==> config.mk <==
export PLATFORM = ihp-sg13g2
export DESIGN_NAME = mem_access_unit
export DESIGN_NICKNAME = d
export VERILOG_FILES = /design/src/rtl/mem_access_unit.sv
export SDC_FILE = /design/constraint.sdc
export NUM_CORES = 1
export LEC_CHECK = 0
export BUFFER_PORTS_ARGS = -buffer_cell sg13g2_buf_2
export CAP_MARGIN = 20
export CELL_PAD_IN_SITES_DETAIL_PLACEMENT = 1
export CELL_PAD_IN_SITES_GLOBAL_PLACEMENT = 1
export CORE_UTILIZATION = 30
export DETAILED_ROUTE_END_ITERATION = 7
export PLACE_DENSITY_LB_ADDON = 0.12
export SETUP_SLACK_MARGIN = 0.05
export SLEW_MARGIN = 0
export SYNTH_ARGS = -nofsm -noshare
export SYNTH_HDL_FRONTEND = slang
export SYNTH_SLANG_ARGS = --single-unit
export TNS_END_PERCENT = 1
==> constraint.sdc <==
create_clock -name clk -period 1 [get_ports clk]
set_input_delay 0.2 -clock clk [delete_from_list [all_inputs] [get_ports clk]]
set_output_delay 0.2 -clock clk [all_outputs]
set_load 0.1 [all_outputs]
==> src/rtl/mem_access_unit.sv <==
// MAR/MDR/IR holder with a wait-stated read/write handshake to a synchronous RAM.
// Optional MAU_AUTO_INC_EN: MAR post-increments when an access completes.
module mem_access_unit #(
    parameter int unsigned DATA_WIDTH   = 8,
    parameter int unsigned ADDR_WIDTH   = 8,
    parameter int unsigned OPCODE_WIDTH = 5,
    parameter int unsigned WAIT_STATES  = 2
) (
    input  logic                    clk,
    input  logic                    rst,
    input  logic                    mar_sclr,
    input  logic                    ir_sclr,
    input  logic                    mar_en,
    input  logic [DATA_WIDTH-1:0]   busC,
    input  logic [DATA_WIDTH-1:0]   bus_alu,
    input  logic                    mdr_alu_n,
    input  logic                    mdr_en,
    input  logic                    start,
    input  logic                    wr_rdn,
    input  logic                    ir_en,
    input  logic [DATA_WIDTH-1:0]   mem_rdata,
    output logic [ADDR_WIDTH-1:0]   mem_addr,
    output logic [DATA_WIDTH-1:0]   mem_wdata,
    output logic                    mem_we,
    output logic                    mem_re,
    output logic [ADDR_WIDTH-1:0]   mar,
    output logic [DATA_WIDTH-1:0]   mdr,
    output logic [OPCODE_WIDTH-1:0] instruction,
    output logic                    busy,
    output logic                    done,
    output logic                    overrun
);

    localparam int unsigned CNT_W = 4;

    localparam logic [1:0] IDLE     = 2'd0;
    localparam logic [1:0] ACCESS   = 2'd1;
    localparam logic [1:0] COMPLETE = 2'd2;

`ifdef MAU_AUTO_INC_EN
    localparam bit AUTO_INC = 1'b1;
`else
    localparam bit AUTO_INC = 1'b0;
`endif

    logic [1:0]            state, state_nxt;
    logic [CNT_W-1:0]      cnt, cnt_nxt;
    logic                  op_wr, op_wr_nxt;
    logic                  op_ir, op_ir_nxt;
    logic                  capture;
    logic                  rd_capture;
    logic                  in_busy;
    logic                  ir_wr_pending;
    logic [DATA_WIDTH-1:0] ir;
    logic [ADDR_WIDTH-1:0] mar_nxt;
    logic [DATA_WIDTH-1:0] mdr_nxt;
    logic [DATA_WIDTH-1:0] ir_nxt;
    logic                  unused_busc;

    // Only the low address bits of busC reach MAR.
    assign unused_busc = ^busC;

    assign mem_addr    = mar;
    assign mem_wdata   = mdr;
    assign instruction = ir[DATA_WIDTH-1 -: OPCODE_WIDTH];

    // Next-state, counter and op latching.
    always_comb begin
        state_nxt = state;
        cnt_nxt   = cnt;
        op_wr_nxt = op_wr;
        op_ir_nxt = op_ir;
        capture   = 1'b0;
        case (state)
            IDLE: begin
                if (start) begin
                    state_nxt = ACCESS;
                    cnt_nxt   = CNT_W'(WAIT_STATES);
                    op_wr_nxt = wr_rdn;
                    op_ir_nxt = ir_en;
                end
            end
            ACCESS: begin
                if (cnt == '0) begin
                    state_nxt = COMPLETE;
                    capture   = 1'b1;
                end else begin
                    cnt_nxt = cnt - CNT_W'(1);
                end
            end
            COMPLETE: begin
                if (start) begin
                    state_nxt = ACCESS;
                    cnt_nxt   = CNT_W'(WAIT_STATES);
                    op_wr_nxt = wr_rdn;
                    op_ir_nxt = ir_en;
                end else begin
                    state_nxt = IDLE;
                end
            end
            default: state_nxt = IDLE;
        endcase
    end

    assign in_busy       = (state != IDLE);
    assign rd_capture    = capture && !op_wr;
    assign ir_wr_pending = (state == ACCESS) && !op_wr && op_ir;

    // Datapath register updates; address and write data frozen while busy.
    always_comb begin
        mar_nxt = mar;
        mdr_nxt = mdr;
        ir_nxt  = ir;
        if (!in_busy) begin
            if (mar_sclr)    mar_nxt = '0;
            else if (mar_en) mar_nxt = busC[ADDR_WIDTH-1:0];
        end else if (capture && AUTO_INC) begin
            mar_nxt = mar + ADDR_WIDTH'(1);
        end
        if (rd_capture && mdr_alu_n)                mdr_nxt = mem_rdata;
        else if (!in_busy && mdr_en && !mdr_alu_n)  mdr_nxt = bus_alu;
        if (ir_sclr && !(in_busy && ir_wr_pending)) ir_nxt = '0;
        else if (rd_capture && op_ir)               ir_nxt = mem_rdata;
    end

    always_ff @(posedge clk or posedge rst) begin
        if (rst) begin
            state   <= IDLE;
            cnt     <= '0;
            op_wr   <= 1'b0;
            op_ir   <= 1'b0;
            mar     <= '0;
            mdr     <= '0;
            ir      <= '0;
            mem_we  <= 1'b0;
            mem_re  <= 1'b0;
            busy    <= 1'b0;
            done    <= 1'b0;
            overrun <= 1'b0;
        end else begin
            state   <= state_nxt;
            cnt     <= cnt_nxt;
            op_wr   <= op_wr_nxt;
            op_ir   <= op_ir_nxt;
            mar     <= mar_nxt;
            mdr     <= mdr_nxt;
            ir      <= ir_nxt;
            mem_we  <= (state_nxt == ACCESS) && op_wr_nxt;
            mem_re  <= (state_nxt == ACCESS) && !op_wr_nxt;
            busy    <= (state_nxt != IDLE);
            done    <= (state_nxt == COMPLETE);
            overrun <= overrun | ((state == ACCESS) && start);
        end
    end

endmodule

# Word-level counts from Yosys, hierarchy flattened

Index checks and enable logic that the tools add are counted.

Bits in registers: 37
Bits of input ports: 34
Logic and storage cells: 67
Output and inout bits: 42

Bitwise logic cells: 2
Reductions and logical operators: 29
Mux-type cells: 17
Equal/unequal tests: 6
Add/subtract/negate cells: 1

Operators with widths:

| cell                  | count |
|---|---|
| $mux W8               | 6 |
| $logic_and A1 B1 Y1   | 12 |
| $reduce_bool A2 Y1    | 6 |
| $mux W4               | 2 |
| $pmux W4 S2           | 1 |
| $pmux W2 S3           | 1 |
| $logic_not A1 Y1      | 5 |
| $mux W1               | 5 |
| $eq A2 B1 Y1 const B  | 2 |
| $eq A2 B2 Y1 const B  | 2 |
| $logic_not A4 Y1      | 1 |
| $mux W2               | 2 |
| $reduce_and A2 Y1     | 2 |
| $sub A4 B1 Y4 const B | 1 |
| $reduce_and A3 Y1     | 1 |
| $logic_not A2 Y1      | 1 |
| $ne A2 B1 Y1 const B  | 1 |
| $ne A2 B2 Y1 const B  | 1 |
| $reduce_or A2 Y1      | 1 |
| $not A1 Y1            | 1 |
| $or A1 B1 Y1          | 1 |

# Depth between registers and ports, before layout

Gate-level depths: netlist of run 1.

Depth after elaboration: 7
Gate-level depth with buffers: 6
Mapped depth without buffers: 4

# Worst setup path before layout of run 1

No wires, ideal clock.

Path type: register -> register
Start: register done (netlist name)
End: register mdr[0]
Period minus slack after synthesis: 1220 ps
Path slack: -220 ps
Path buffers: 1
Data required time: 878 ps
Setup time: 122 ps
Data arrival time: 1099 ps
Stages on the path, launching flop included: 6
Cells stage by stage: dfrbpq_1 -> nor2_1 -> nand3b_1 -> buf_1 -> mux2_1 -> mux2_1

RTL lines:

| what                   | RTL line | RTL |
|---|---|---|
| end signal: assignment | 146      | `mdr <= mdr_nxt;` |
| end: declaration       | 27       | `output logic [DATA_WIDTH-1:0] mdr,` |

# Final worst setup path of run 1

Start: register done
End: output done

RTL lines:

| what                     | RTL line | RTL |
|---|---|---|
| start: declaration       | 30       | `output logic done,` |
| start signal: assignment | 151      | `done <= (state_nxt == COMPLETE);` |

No word-level cell between the ends.

==> flow_summary.json, run 1 <==
{
  "yosysUniqueCellTypes": 21,
  "drive_gt1_frac": 0.433,
  "hold_viol_final": 0,
  "grtUsagemetal3": 0.0820,
  "htreeDepth": 3,
  "grt_setup_unrepaired": "true",
  "routed_wirelength_um": 6930,
  "worstHoldEndpoint": "mem_re$_DFF_PP0_",
  "first_global_vias": 1403,
  "start_util": 0.308,
  "ir_drop_mv": 9.21,
  "grtUsagemetal4": 0,
  "grt_usage": 0.0580,
  "power.switching_mw": 3.79,
  "tightest_slew_ns": 0.224,
  "drc": 0,
  "setup_violations": 0,
  "cts_buffers": 9,
  "root_buffer": "buf_4",
  "slew_violations": 0,
  "grt_max_degree": 9,
  "dp_hpwl_um": 5710,
  "fin_ws_ns": 0.0774,
  "dp_slack_ns": -0.217,
  "arrival_ns": 0.72,
  "worstPathMaxFanout": 3,
  "place_area_um2": 3490,
  "top_usage_layer": "Metal2",
  "io_buffers": 75,
  "drt_iter0_markers": 26,
  "min_from": "wr_rdn",
  "antenna_found_initial": 0,
  "worst-r2r-setup-slack_ns": 0.08,
  "nets": 267,
  "synth_seq_cells": 33,
  "die_h_um": 132,
  "hp-class": "in2reg",
  "reg2reg_from": "state[0]$_DFF_PP0_",
  "postSynthAreaPerCell_um2": 19.5,
  "seq_area_frac_synth": 0.579,
  "n_tap_cell": 0,
  "start_kind": "flip-flop",
  "p_int_mw": 3.98,
  "finClkSkew_ns": 0.00766,
  "syn2layout_area_growth_pct": 34.5,
  "drv_cap": 0,
  "pwr_density_cell_nw_per_um2": 2070,
  "io-pin-count": 76,
  "coreArea_um2": 9070,
  "worst-setup-path-type": "reg2out",
  "maxSlewHeadroom": 0.911,
  "gp_congestion": 0.538,
  "drv_fanout": 0,
  "finalCritPeriodShare": 0.923,
  "r2r-end": "mdr[2]$_DFFE_PP0P_",
  "cts_buffer_depth": 2,
  "chipWidth_um": 132,
  "power_leakage_nw": 333,
  "first_pass_iters": 4,
  "routedWlPerCell_um": 29.1,
  "grtUsagemetal2": 0.160,
  "rows": 25,
  "finalCoreUtilization": 0.414,
  "reg2reg_depth": 6,
  "whs_ns": 0.123,
  "die-area_um2": 17300,
  "drtAntennaViolNets": 0,
  "cts_tree": "built",
  "grt_pass1_wl_um": 10500,
  "pwr-share-seq": 0.358,
  "syn_inst": 143,
  "n_antenna_cell": 0,
  "p_clk_frac": 0.090,
  "nFillCells": 647,
  "fin_crit_ns": 0.923,
  "endpoint_kind": "output pin",
  "p_sw_frac": 0.488,
  "vias_per_cell": 5.15,
  "status": "complete, no violations",
  "pwr-share-comb": 0.552,
  "postLayoutCellArea_um2": 3760,
  "synth_fp_nets": 177,
  "clkSlewWorstSetupHoldPaths_ns": 0.04,
  "clock_latency_ns": 0.23,
  "hold_depth": 2,
  "worstPathRequired_ns": 0.80,
  "synth_warnings": 1,
  "vias": 1226,
  "synth_area_um2": 2790,
  "power_mw": 7.77,
  "fmax_ghz": 1.08,
  "gr-total-overflow": 0,
  "clock_sinks": 33
}
cells by family (layout without fill, tap and decap cells):
logic type / Yosys count / after routing / share of synthesized area
AOI/OAI and AO/OA: 16 / 16 / 0.0532
xor gates and xnor gates: 1 / 1 / 0.00519
buffers and inverters: 27 / 122 / 0.0701
DFF: 33 / 33 / 0.579
muxes: 25 / 25 / 0.162
and+or+nand+nor: 41 / 41 / 0.131
synthesized netlist by cell type, drive strengths merged:
cell,number,area share
xor2,1,0.0052
nand3b,1,0.0045
nand2b,5,0.018
nand2,12,0.031
nand3,3,0.0097
nor2b,11,0.036
mux2,25,0.16
or4,1,0.0052
nor4,1,0.0039
nor2,5,0.013
nor3,2,0.0091
inv,6,0.012
dfrbpq,33,0.58
a21o,1,0.0045
o21ai,12,0.039
a21oi,3,0.0097
buf,21,0.058
registers in the layout, summed over array words and instances, names as in the netlist:
register,count
overrun,1
op_wr,1
done,1
mar,8
cnt,4
op_ir,1
mem_re,1
busy,1
state,1
mdr,8
ir,5
mem_we,1
stage by stage:
step | std cells | setup TNS (ns)
finish | 238 | 0
detailed placement | 217 | -1.67
CTS | 238 | 0
floorplan | 143 | -0.104
global placement | 217 | -1.03
global route | 238 | 0
routing by layer:
| metal | routed length (um) | up-vias |
|---|---|---|
| Metal1 | - | 676 |
| Metal4 | 44 | 0 |
| Metal3 | 2820 | 11 |
| Metal2 | 4070 | 539 |
| Metal5 | 0 | - |
area by class of cell:
cell class | instances | area (um2) | share of cell area
Inverter | 6 | 32.7 | 0.00869
Sequential cell | 33 | 1620 | 0.432
Timing Repair Buffer | 100 | 924 | 0.246
Multi-Input combinational cell | 83 | 1010 | 0.269
Clock buffer | 9 | 131 | 0.0348
Clock inverter | 7 | 38.1 | 0.0101
timing repair:
item,4_1_cts,5_1_grt
endpoints found under the setup margin,14,23
hold buffers,0,0
resized for setup,5,7
pin swaps,3,3
setup buffers,5,0
worst max path at each step:
stage	from	end	cells after the start
floorplan	done$_DFF_PP0_	mdr[0]$_DFFE_PP0P_	6
global placement	mdr_alu_n	mdr[7]$_DFFE_PP0P_	4
detailed placement	mdr_alu_n	mdr[2]$_DFFE_PP0P_	4
CTS	state[0]$_DFF_PP0_	ir[3]$_DFFE_PP0P_	6
global route	cnt[0]$_DFFE_PP0P_	ir[4]$_DFFE_PP0P_	5
finish	done$_DFF_PP0_	done	2
cells in the final DEF (no fill, tap or decap), drive strengths merged:
cell	n
nor2	5
nand2	12
o21ai	12
mux2	25
nor3	2
dfrbpq	33
a21o	1
nand2b	5
nand3b	1
a21oi	3
xor2	1
nand3	3
inv	13
nor4	1
buf	109
nor2b	11
or4	1
power groups by stage:
stage / logic [mW] / clock network (mW) / registers, mW
after global routing: 4.47 / 0.794 / 2.83
final: 4.29 / 0.703 / 2.78
after floorplan: 2.10 / 0 / 4.21
after CTS: 4.30 / 0.724 / 2.78
after global placement: 4.19 / 0 / 2.78
after detailed placement: 4.23 / 0 / 2.80
worst max-delay path, cell delays in order (launching register included):
cell and delay, ns:
dfrbpq_2 0.20, buf_1 0.08, buf_2 0.22
Note: power is estimated with default switching activity, not from simulation.
==> inputs of run 2 (changes only) <==
Settings changed: CORE_UTILIZATION 30 to 34, MAX_ROUTING_LAYER from default to Metal4.
==> run 2 against run 1 <==
Via count increased by 3.3%. Clock skew decreased by 0.0047 ns. Clock-buffer cell count unchanged. Cell count is 2.1% lower. Maximum frequency down 5.5%. Largest cell class unchanged. Wire length fell by 3.1%. Critical endpoint is now ir[3]$_DFFE_PP0P_. Sequential cell count is the same. Critical path type is now reg2reg.
==> flow_summary.json, run 2 (synthesis gave the netlist of run 1 again) <==
{
  "status": "complete, no violations",
  "setup_violations": 0,
  "chipWidth_um": 126,
  "clock_latency_ns": 0.22,
  "grt_pass1_wl_um": 10100,
  "clkSlewWorstSetupHoldPaths_ns": 0.04,
  "io_buffers": 75,
  "hold_depth": 2,
  "drc": 0,
  "dp_slack_ns": -0.184,
  "r2r-end": "ir[3]$_DFFE_PP0P_",
  "power_mw": 7.71,
  "finClkSkew_ns": 0.00300,
  "first_global_vias": 1422,
  "p_sw_frac": 0.487,
  "routedWlPerCell_um": 28.8,
  "pwr-share-seq": 0.359,
  "dp_cells": 215,
  "hold_viol_final": 0,
  "io-pin-count": 76,
  "hp-class": "in2reg",
  "power.switching_mw": 3.75,
  "start_util": 0.356,
  "p_clk_frac": 0.088,
  "crit_chain": "buf_8 -> nand2b_2 -> buf_1 -> o21ai_1 -> nand2b_2 -> o21ai_1",
  "cp_top_family": "compound AO/OA/AOI/OAI gates",
  "worst-setup-path-type": "reg2reg",
  "die-area_um2": 15800,
  "reg2reg_from": "done$_DFF_PP0_",
  "start_kind": "flip-flop",
  "first_pass_iters": 4,
  "clock_sinks": 33,
  "min_from": "wr_rdn",
  "drv_fanout": 0,
  "antenna_found_initial": 0,
  "nFillCells": 551,
  "path_depth": 6,
  "n_tap_cell": 0,
  "cts_buffer_depth": 2,
  "drv_cap": 0,
  "p_int_mw": 3.95,
  "vias": 1266,
  "coreArea_um2": 7850,
  "gp_congestion": 0.593,
  "htreeDepth": 3,
  "drive_gt1_frac": 0.421,
  "reg2reg_depth": 6,
  "root_buffer": "buf_4",
  "drtAntennaViolNets": 0,
  "final_common_cell": "buf_2",
  "rows": 23,
  "grt_max_degree": 9,
  "cpMaxStageDelayCell": "dfrbpq_2",
  "fin_ws_ns": 0.0238,
  "die_h_um": 126,
  "vias_per_cell": 5.43,
  "power_leakage_nw": 260,
  "fin_crit_ns": 0.976,
  "n_antenna_cell": 0,
  "worstPathRequired_ns": 1.07,
  "cts_tree": "built",
  "dp_hpwl_um": 5350,
  "tightest_slew_ns": 0.240,
  "cpPeakStageDelay_ns": 0.19,
  "routed_wirelength_um": 6720,
  "stdcell_count": 233,
  "grt_usage": 0.0837,
  "endpoint_kind": "flip-flop",
  "worstHoldEndpoint": "mem_re$_DFF_PP0_",
  "worst-r2r-setup-slack_ns": 0.02,
  "slew_violations": 0,
  "fmax_ghz": 1.02,
  "drt-metal2-wl_um": 3750,
  "pwr-share-comb": 0.553,
  "dr_wl_metal4_um": 165,
  "drt_iter0_markers": 55,
  "arrival_ns": 1.05,
  "layout_common_cells": "buf_2 (77), dfrbpq_1 (31), mux2_1 (25)",
  "ir_drop_mv": 9.63,
  "maxSlewHeadroom": 0.904,
  "finalCritPeriodShare": 0.976,
  "reg_top3": "mar: 8 flops, mdr: 8 flops, ir: 5 flops",
  "dr_wl_metal3_um": 2800,
  "pwr_density_cell_nw_per_um2": 2070,
  "cts_buffers": 9,
  "grt_setup_unrepaired": "true",
  "cp_num_buf_inv": 2,
  "nets": 262,
  "gr-total-overflow": 0,
  "syn2layout_area_growth_pct": 33.2,
  "worstPathMaxFanout": 5
}
## run 2: power groups by stage
stage	Sequential, mW	Clock, mW	Combinational, mW
global route	2.82	0.759	4.44
global placement	2.77	0	4.17
finish	2.76	0.680	4.26
floorplan	4.21	0	2.10
detailed placement	2.79	0	4.21
CTS	2.78	0.699	4.26
## run 2: final cells by class
cell class                 count  area (um2)  share of cell area
clock buffer                   9         131              0.0351
clock inverter                 7        38.1              0.0102
inverter                       6        32.7             0.00878
multi-input combinational     83         991               0.266
sequential                    33        1620               0.435
timing repair buffer          95         909               0.244
## run 2: worst register-to-register path, delay by kind of cell, from the launching register on
family | cells | stage delay, ns
buf+inv | 2 | 0.16
compound gates | 2 | 0.24
flops | 1 | 0.19
simple gates | 2 | 0.24
## run 2: worst max path at each step
stage	endpoint	from
finish	ir[3]$_DFFE_PP0P_	done$_DFF_PP0_
global route	mdr[6]$_DFFE_PP0P_	done$_DFF_PP0_
CTS	mdr[6]$_DFFE_PP0P_	done$_DFF_PP0_
detailed placement	mdr[6]$_DFFE_PP0P_	mdr_alu_n
global placement	mdr[6]$_DFFE_PP0P_	mdr_alu_n
floorplan	mdr[0]$_DFFE_PP0P_	done$_DFF_PP0_
## run 2: timing repair
action | 4_1_cts | 5_1_grt
pin swaps | 3 | 2
hold buffers | 0 | 0
endpoints found under the setup margin | 13 | 24
gates resized for setup | 5 | 3
setup buffers | 1 | 1
## run 2: layer usage
layer,share of wire,up-vias,GRT usage
Metal4,0.025,0,0
Metal3,0.42,29,0.0878
Metal5,0,-,-
Metal2,0.56,571,0.162
Metal1,-,666,-
## run 2: metrics by stage
stage / hold WS (ns) / instance area, um2 / util / TNS, ns
global placement: 0.273 / 3490 / 0.445 / -1.18
CTS: 0.135 / 3690 / 0.471 / -0.000996
detailed placement: 0.279 / 3490 / 0.445 / -1.42
global route: 0.130 / 3720 / 0.474 / -0.217
floorplan: 0.268 / 2840 / - / -0.104
finish: 0.144 / 3720 / 0.474 / 0
==> inputs of run 3 (changes only) <==
Settings changed: CORE_ASPECT_RATIO from default to 0.5, CORE_MARGIN from default to 20.
==> run 3 against run 2 <==
Sequential power barely moved. Worst hold slack got worse by 0.0025 ns. Clock-buffer cell count did not move. First-iteration DRC count fell by 40%. Maximum frequency rose by 2.6%. Critical endpoint is now mdr[2]$_DFFE_PP0P_. Largest cell class unchanged. Highest routed layer unchanged.
==> flow_summary.json, run 3 (synthesis gave the netlist of run 1 again) <==
{
  "status": "complete, no violations",
  "drv_fanout": 0,
  "drc": 0,
  "drt_iter0_markers": 33,
  "vias_per_cell": 5.08,
  "gr-total-overflow": 0,
  "cts_buffers": 9,
  "cts_buffer_depth": 2,
  "die-area_um2": 17500,
  "layout_common_cells": "buf_2 (78), dfrbpq_1 (31), mux2_1 (25)",
  "clkSlewWorstSetupHoldPaths_ns": 0.04,
  "grt_pass1_wl_um": 10000,
  "io_buffers": 75,
  "finalCritPeriodShare": 0.952,
  "start_util": 0.362,
  "finClkSkew_ns": 0.00442,
  "tightest_slew_ns": 0.221,
  "pwr_density_cell_nw_per_um2": 2060,
  "start_kind": "flip-flop",
  "worstPathMaxFanout": 8,
  "endpoint_kind": "flip-flop",
  "n_antenna_cell": 0,
  "final.setup.tns_ns": 0,
  "drv_cap": 0,
  "first_global_vias": 1432,
  "maxSlewHeadroom": 0.912,
  "antenna_found_initial": 0,
  "postLayoutCellArea_um2": 3800,
  "slew_violations": 0,
  "grt_usage": 0.0734,
  "place_area_um2": 3470,
  "grt_max_degree": 9,
  "routed_wirelength_um": 6500,
  "vias": 1215,
  "setup_violations": 0,
  "fmax_ghz": 1.05,
  "gp_congestion": 0.714,
  "fin_crit_ns": 0.952,
  "die_h_um": 104,
  "nFillCells": 530,
  "rows": 16,
  "hold_viol_final": 0,
  "routedWlPerCell_um": 27.2,
  "reg_top3": "mar: 8 flops, mdr: 8 flops, ir: 5 flops",
  "cts_hold_buf": 0,
  "drtAntennaViolNets": 0,
  "finalCoreUtilization": 0.492,
  "cts_tree": "built",
  "final_common_cell": "buf_2",
  "worstPathRequired_ns": 1.10,
  "whs_ns": 0.142,
  "clock_sinks": 33,
  "grt_setup_unrepaired": "true",
  "coreArea_um2": 7720,
  "n_tap_cell": 0,
  "clock_latency_ns": 0.22,
  "power_leakage_nw": 250,
  "worst-setup-path-type": "reg2reg",
  "root_buffer": "buf_4",
  "power_mw": 7.82,
  "dp_hpwl_um": 5270,
  "arrival_ns": 1.06,
  "drive_gt1_frac": 0.427,
  "htreeDepth": 3,
  "chipWidth_um": 168,
  "ir_drop_mv": 22.7,
  "io-pin-count": 76,
  "first_pass_iters": 4,
  "nets": 268,
  "hp-class": "in2reg",
  "syn2layout_area_growth_pct": 35.8
}
[run 3: changes by cell type in the layout (fill, tap and decap cells not counted), sizes merged]
cell / before / now
buf: 104 / 110
[run 3: worst paths after layout]
path	start	to	slack, ns	cells past startpoint
max reg2reg	done$_DFF_PP0_	mdr[2]$_DFFE_PP0P_	0.05	6
max	done$_DFF_PP0_	mdr[2]$_DFFE_PP0P_	0.05	6
min in group asynchronous	rst	mar[7]$_DFFE_PP0P_	0.32	3
max in group asynchronous	rst	mar[1]$_DFFE_PP0P_	0.48	3
min reg2reg	overrun$_DFF_PP0_	overrun$_DFF_PP0_	0.28	1
min	wr_rdn	mem_re$_DFF_PP0_	0.14	2
[run 3: what timing repair did]
action / 4_1_cts / 5_1_grt
setup buffers: 9 / 1
endpoints found under the setup margin: 14 / 24
gates resized for setup: 5 / 10
pin swaps: 3 / 6
[run 3: final cells by class]
class	count	area [um2]	area share
sequential	33	1620	0.427
multi-input combinational	83	1010	0.266
timing repair buffer	101	963	0.254
clock buffer	9	131	0.0344
clock inverter	7	38.1	0.0100
inverter	6	32.7	0.00860
[run 3: through the flow]
step | worst slack [ns] | std cells
2_1_floorplan | -0.0122 | 143
3_3_place_gp | -0.179 | 215
3_5_place_dp | -0.200 | 215
4_1_cts | 0.00937 | 240
5_1_grt | -0.0280 | 239
6_report | 0.0485 | 239
[run 3: power breakdown]
part	switching, mW	total, mW	internal, mW
Sequential	0.222	2.77	2.55
Clock	0.325	0.676	0.350
Combinational	3.23	4.38	1.15
[run 3: worst max-delay path: stages, from the launching register on]
cell and delay [ns]:
dfrbpq_2 0.19, buf_8 0.07, nand2b_2 0.12, nor2_2 0.07
nand3_1 0.11, buf_8 0.12, mux2_1 0.13
[run 3: per-layer routing]
layer,wire length [um],up-vias,track usage
Metal3,2720,4,0.0805
Metal5,0,-,-
Metal1,-,675,-
Metal4,11,0,0
Metal2,3770,536,0.137
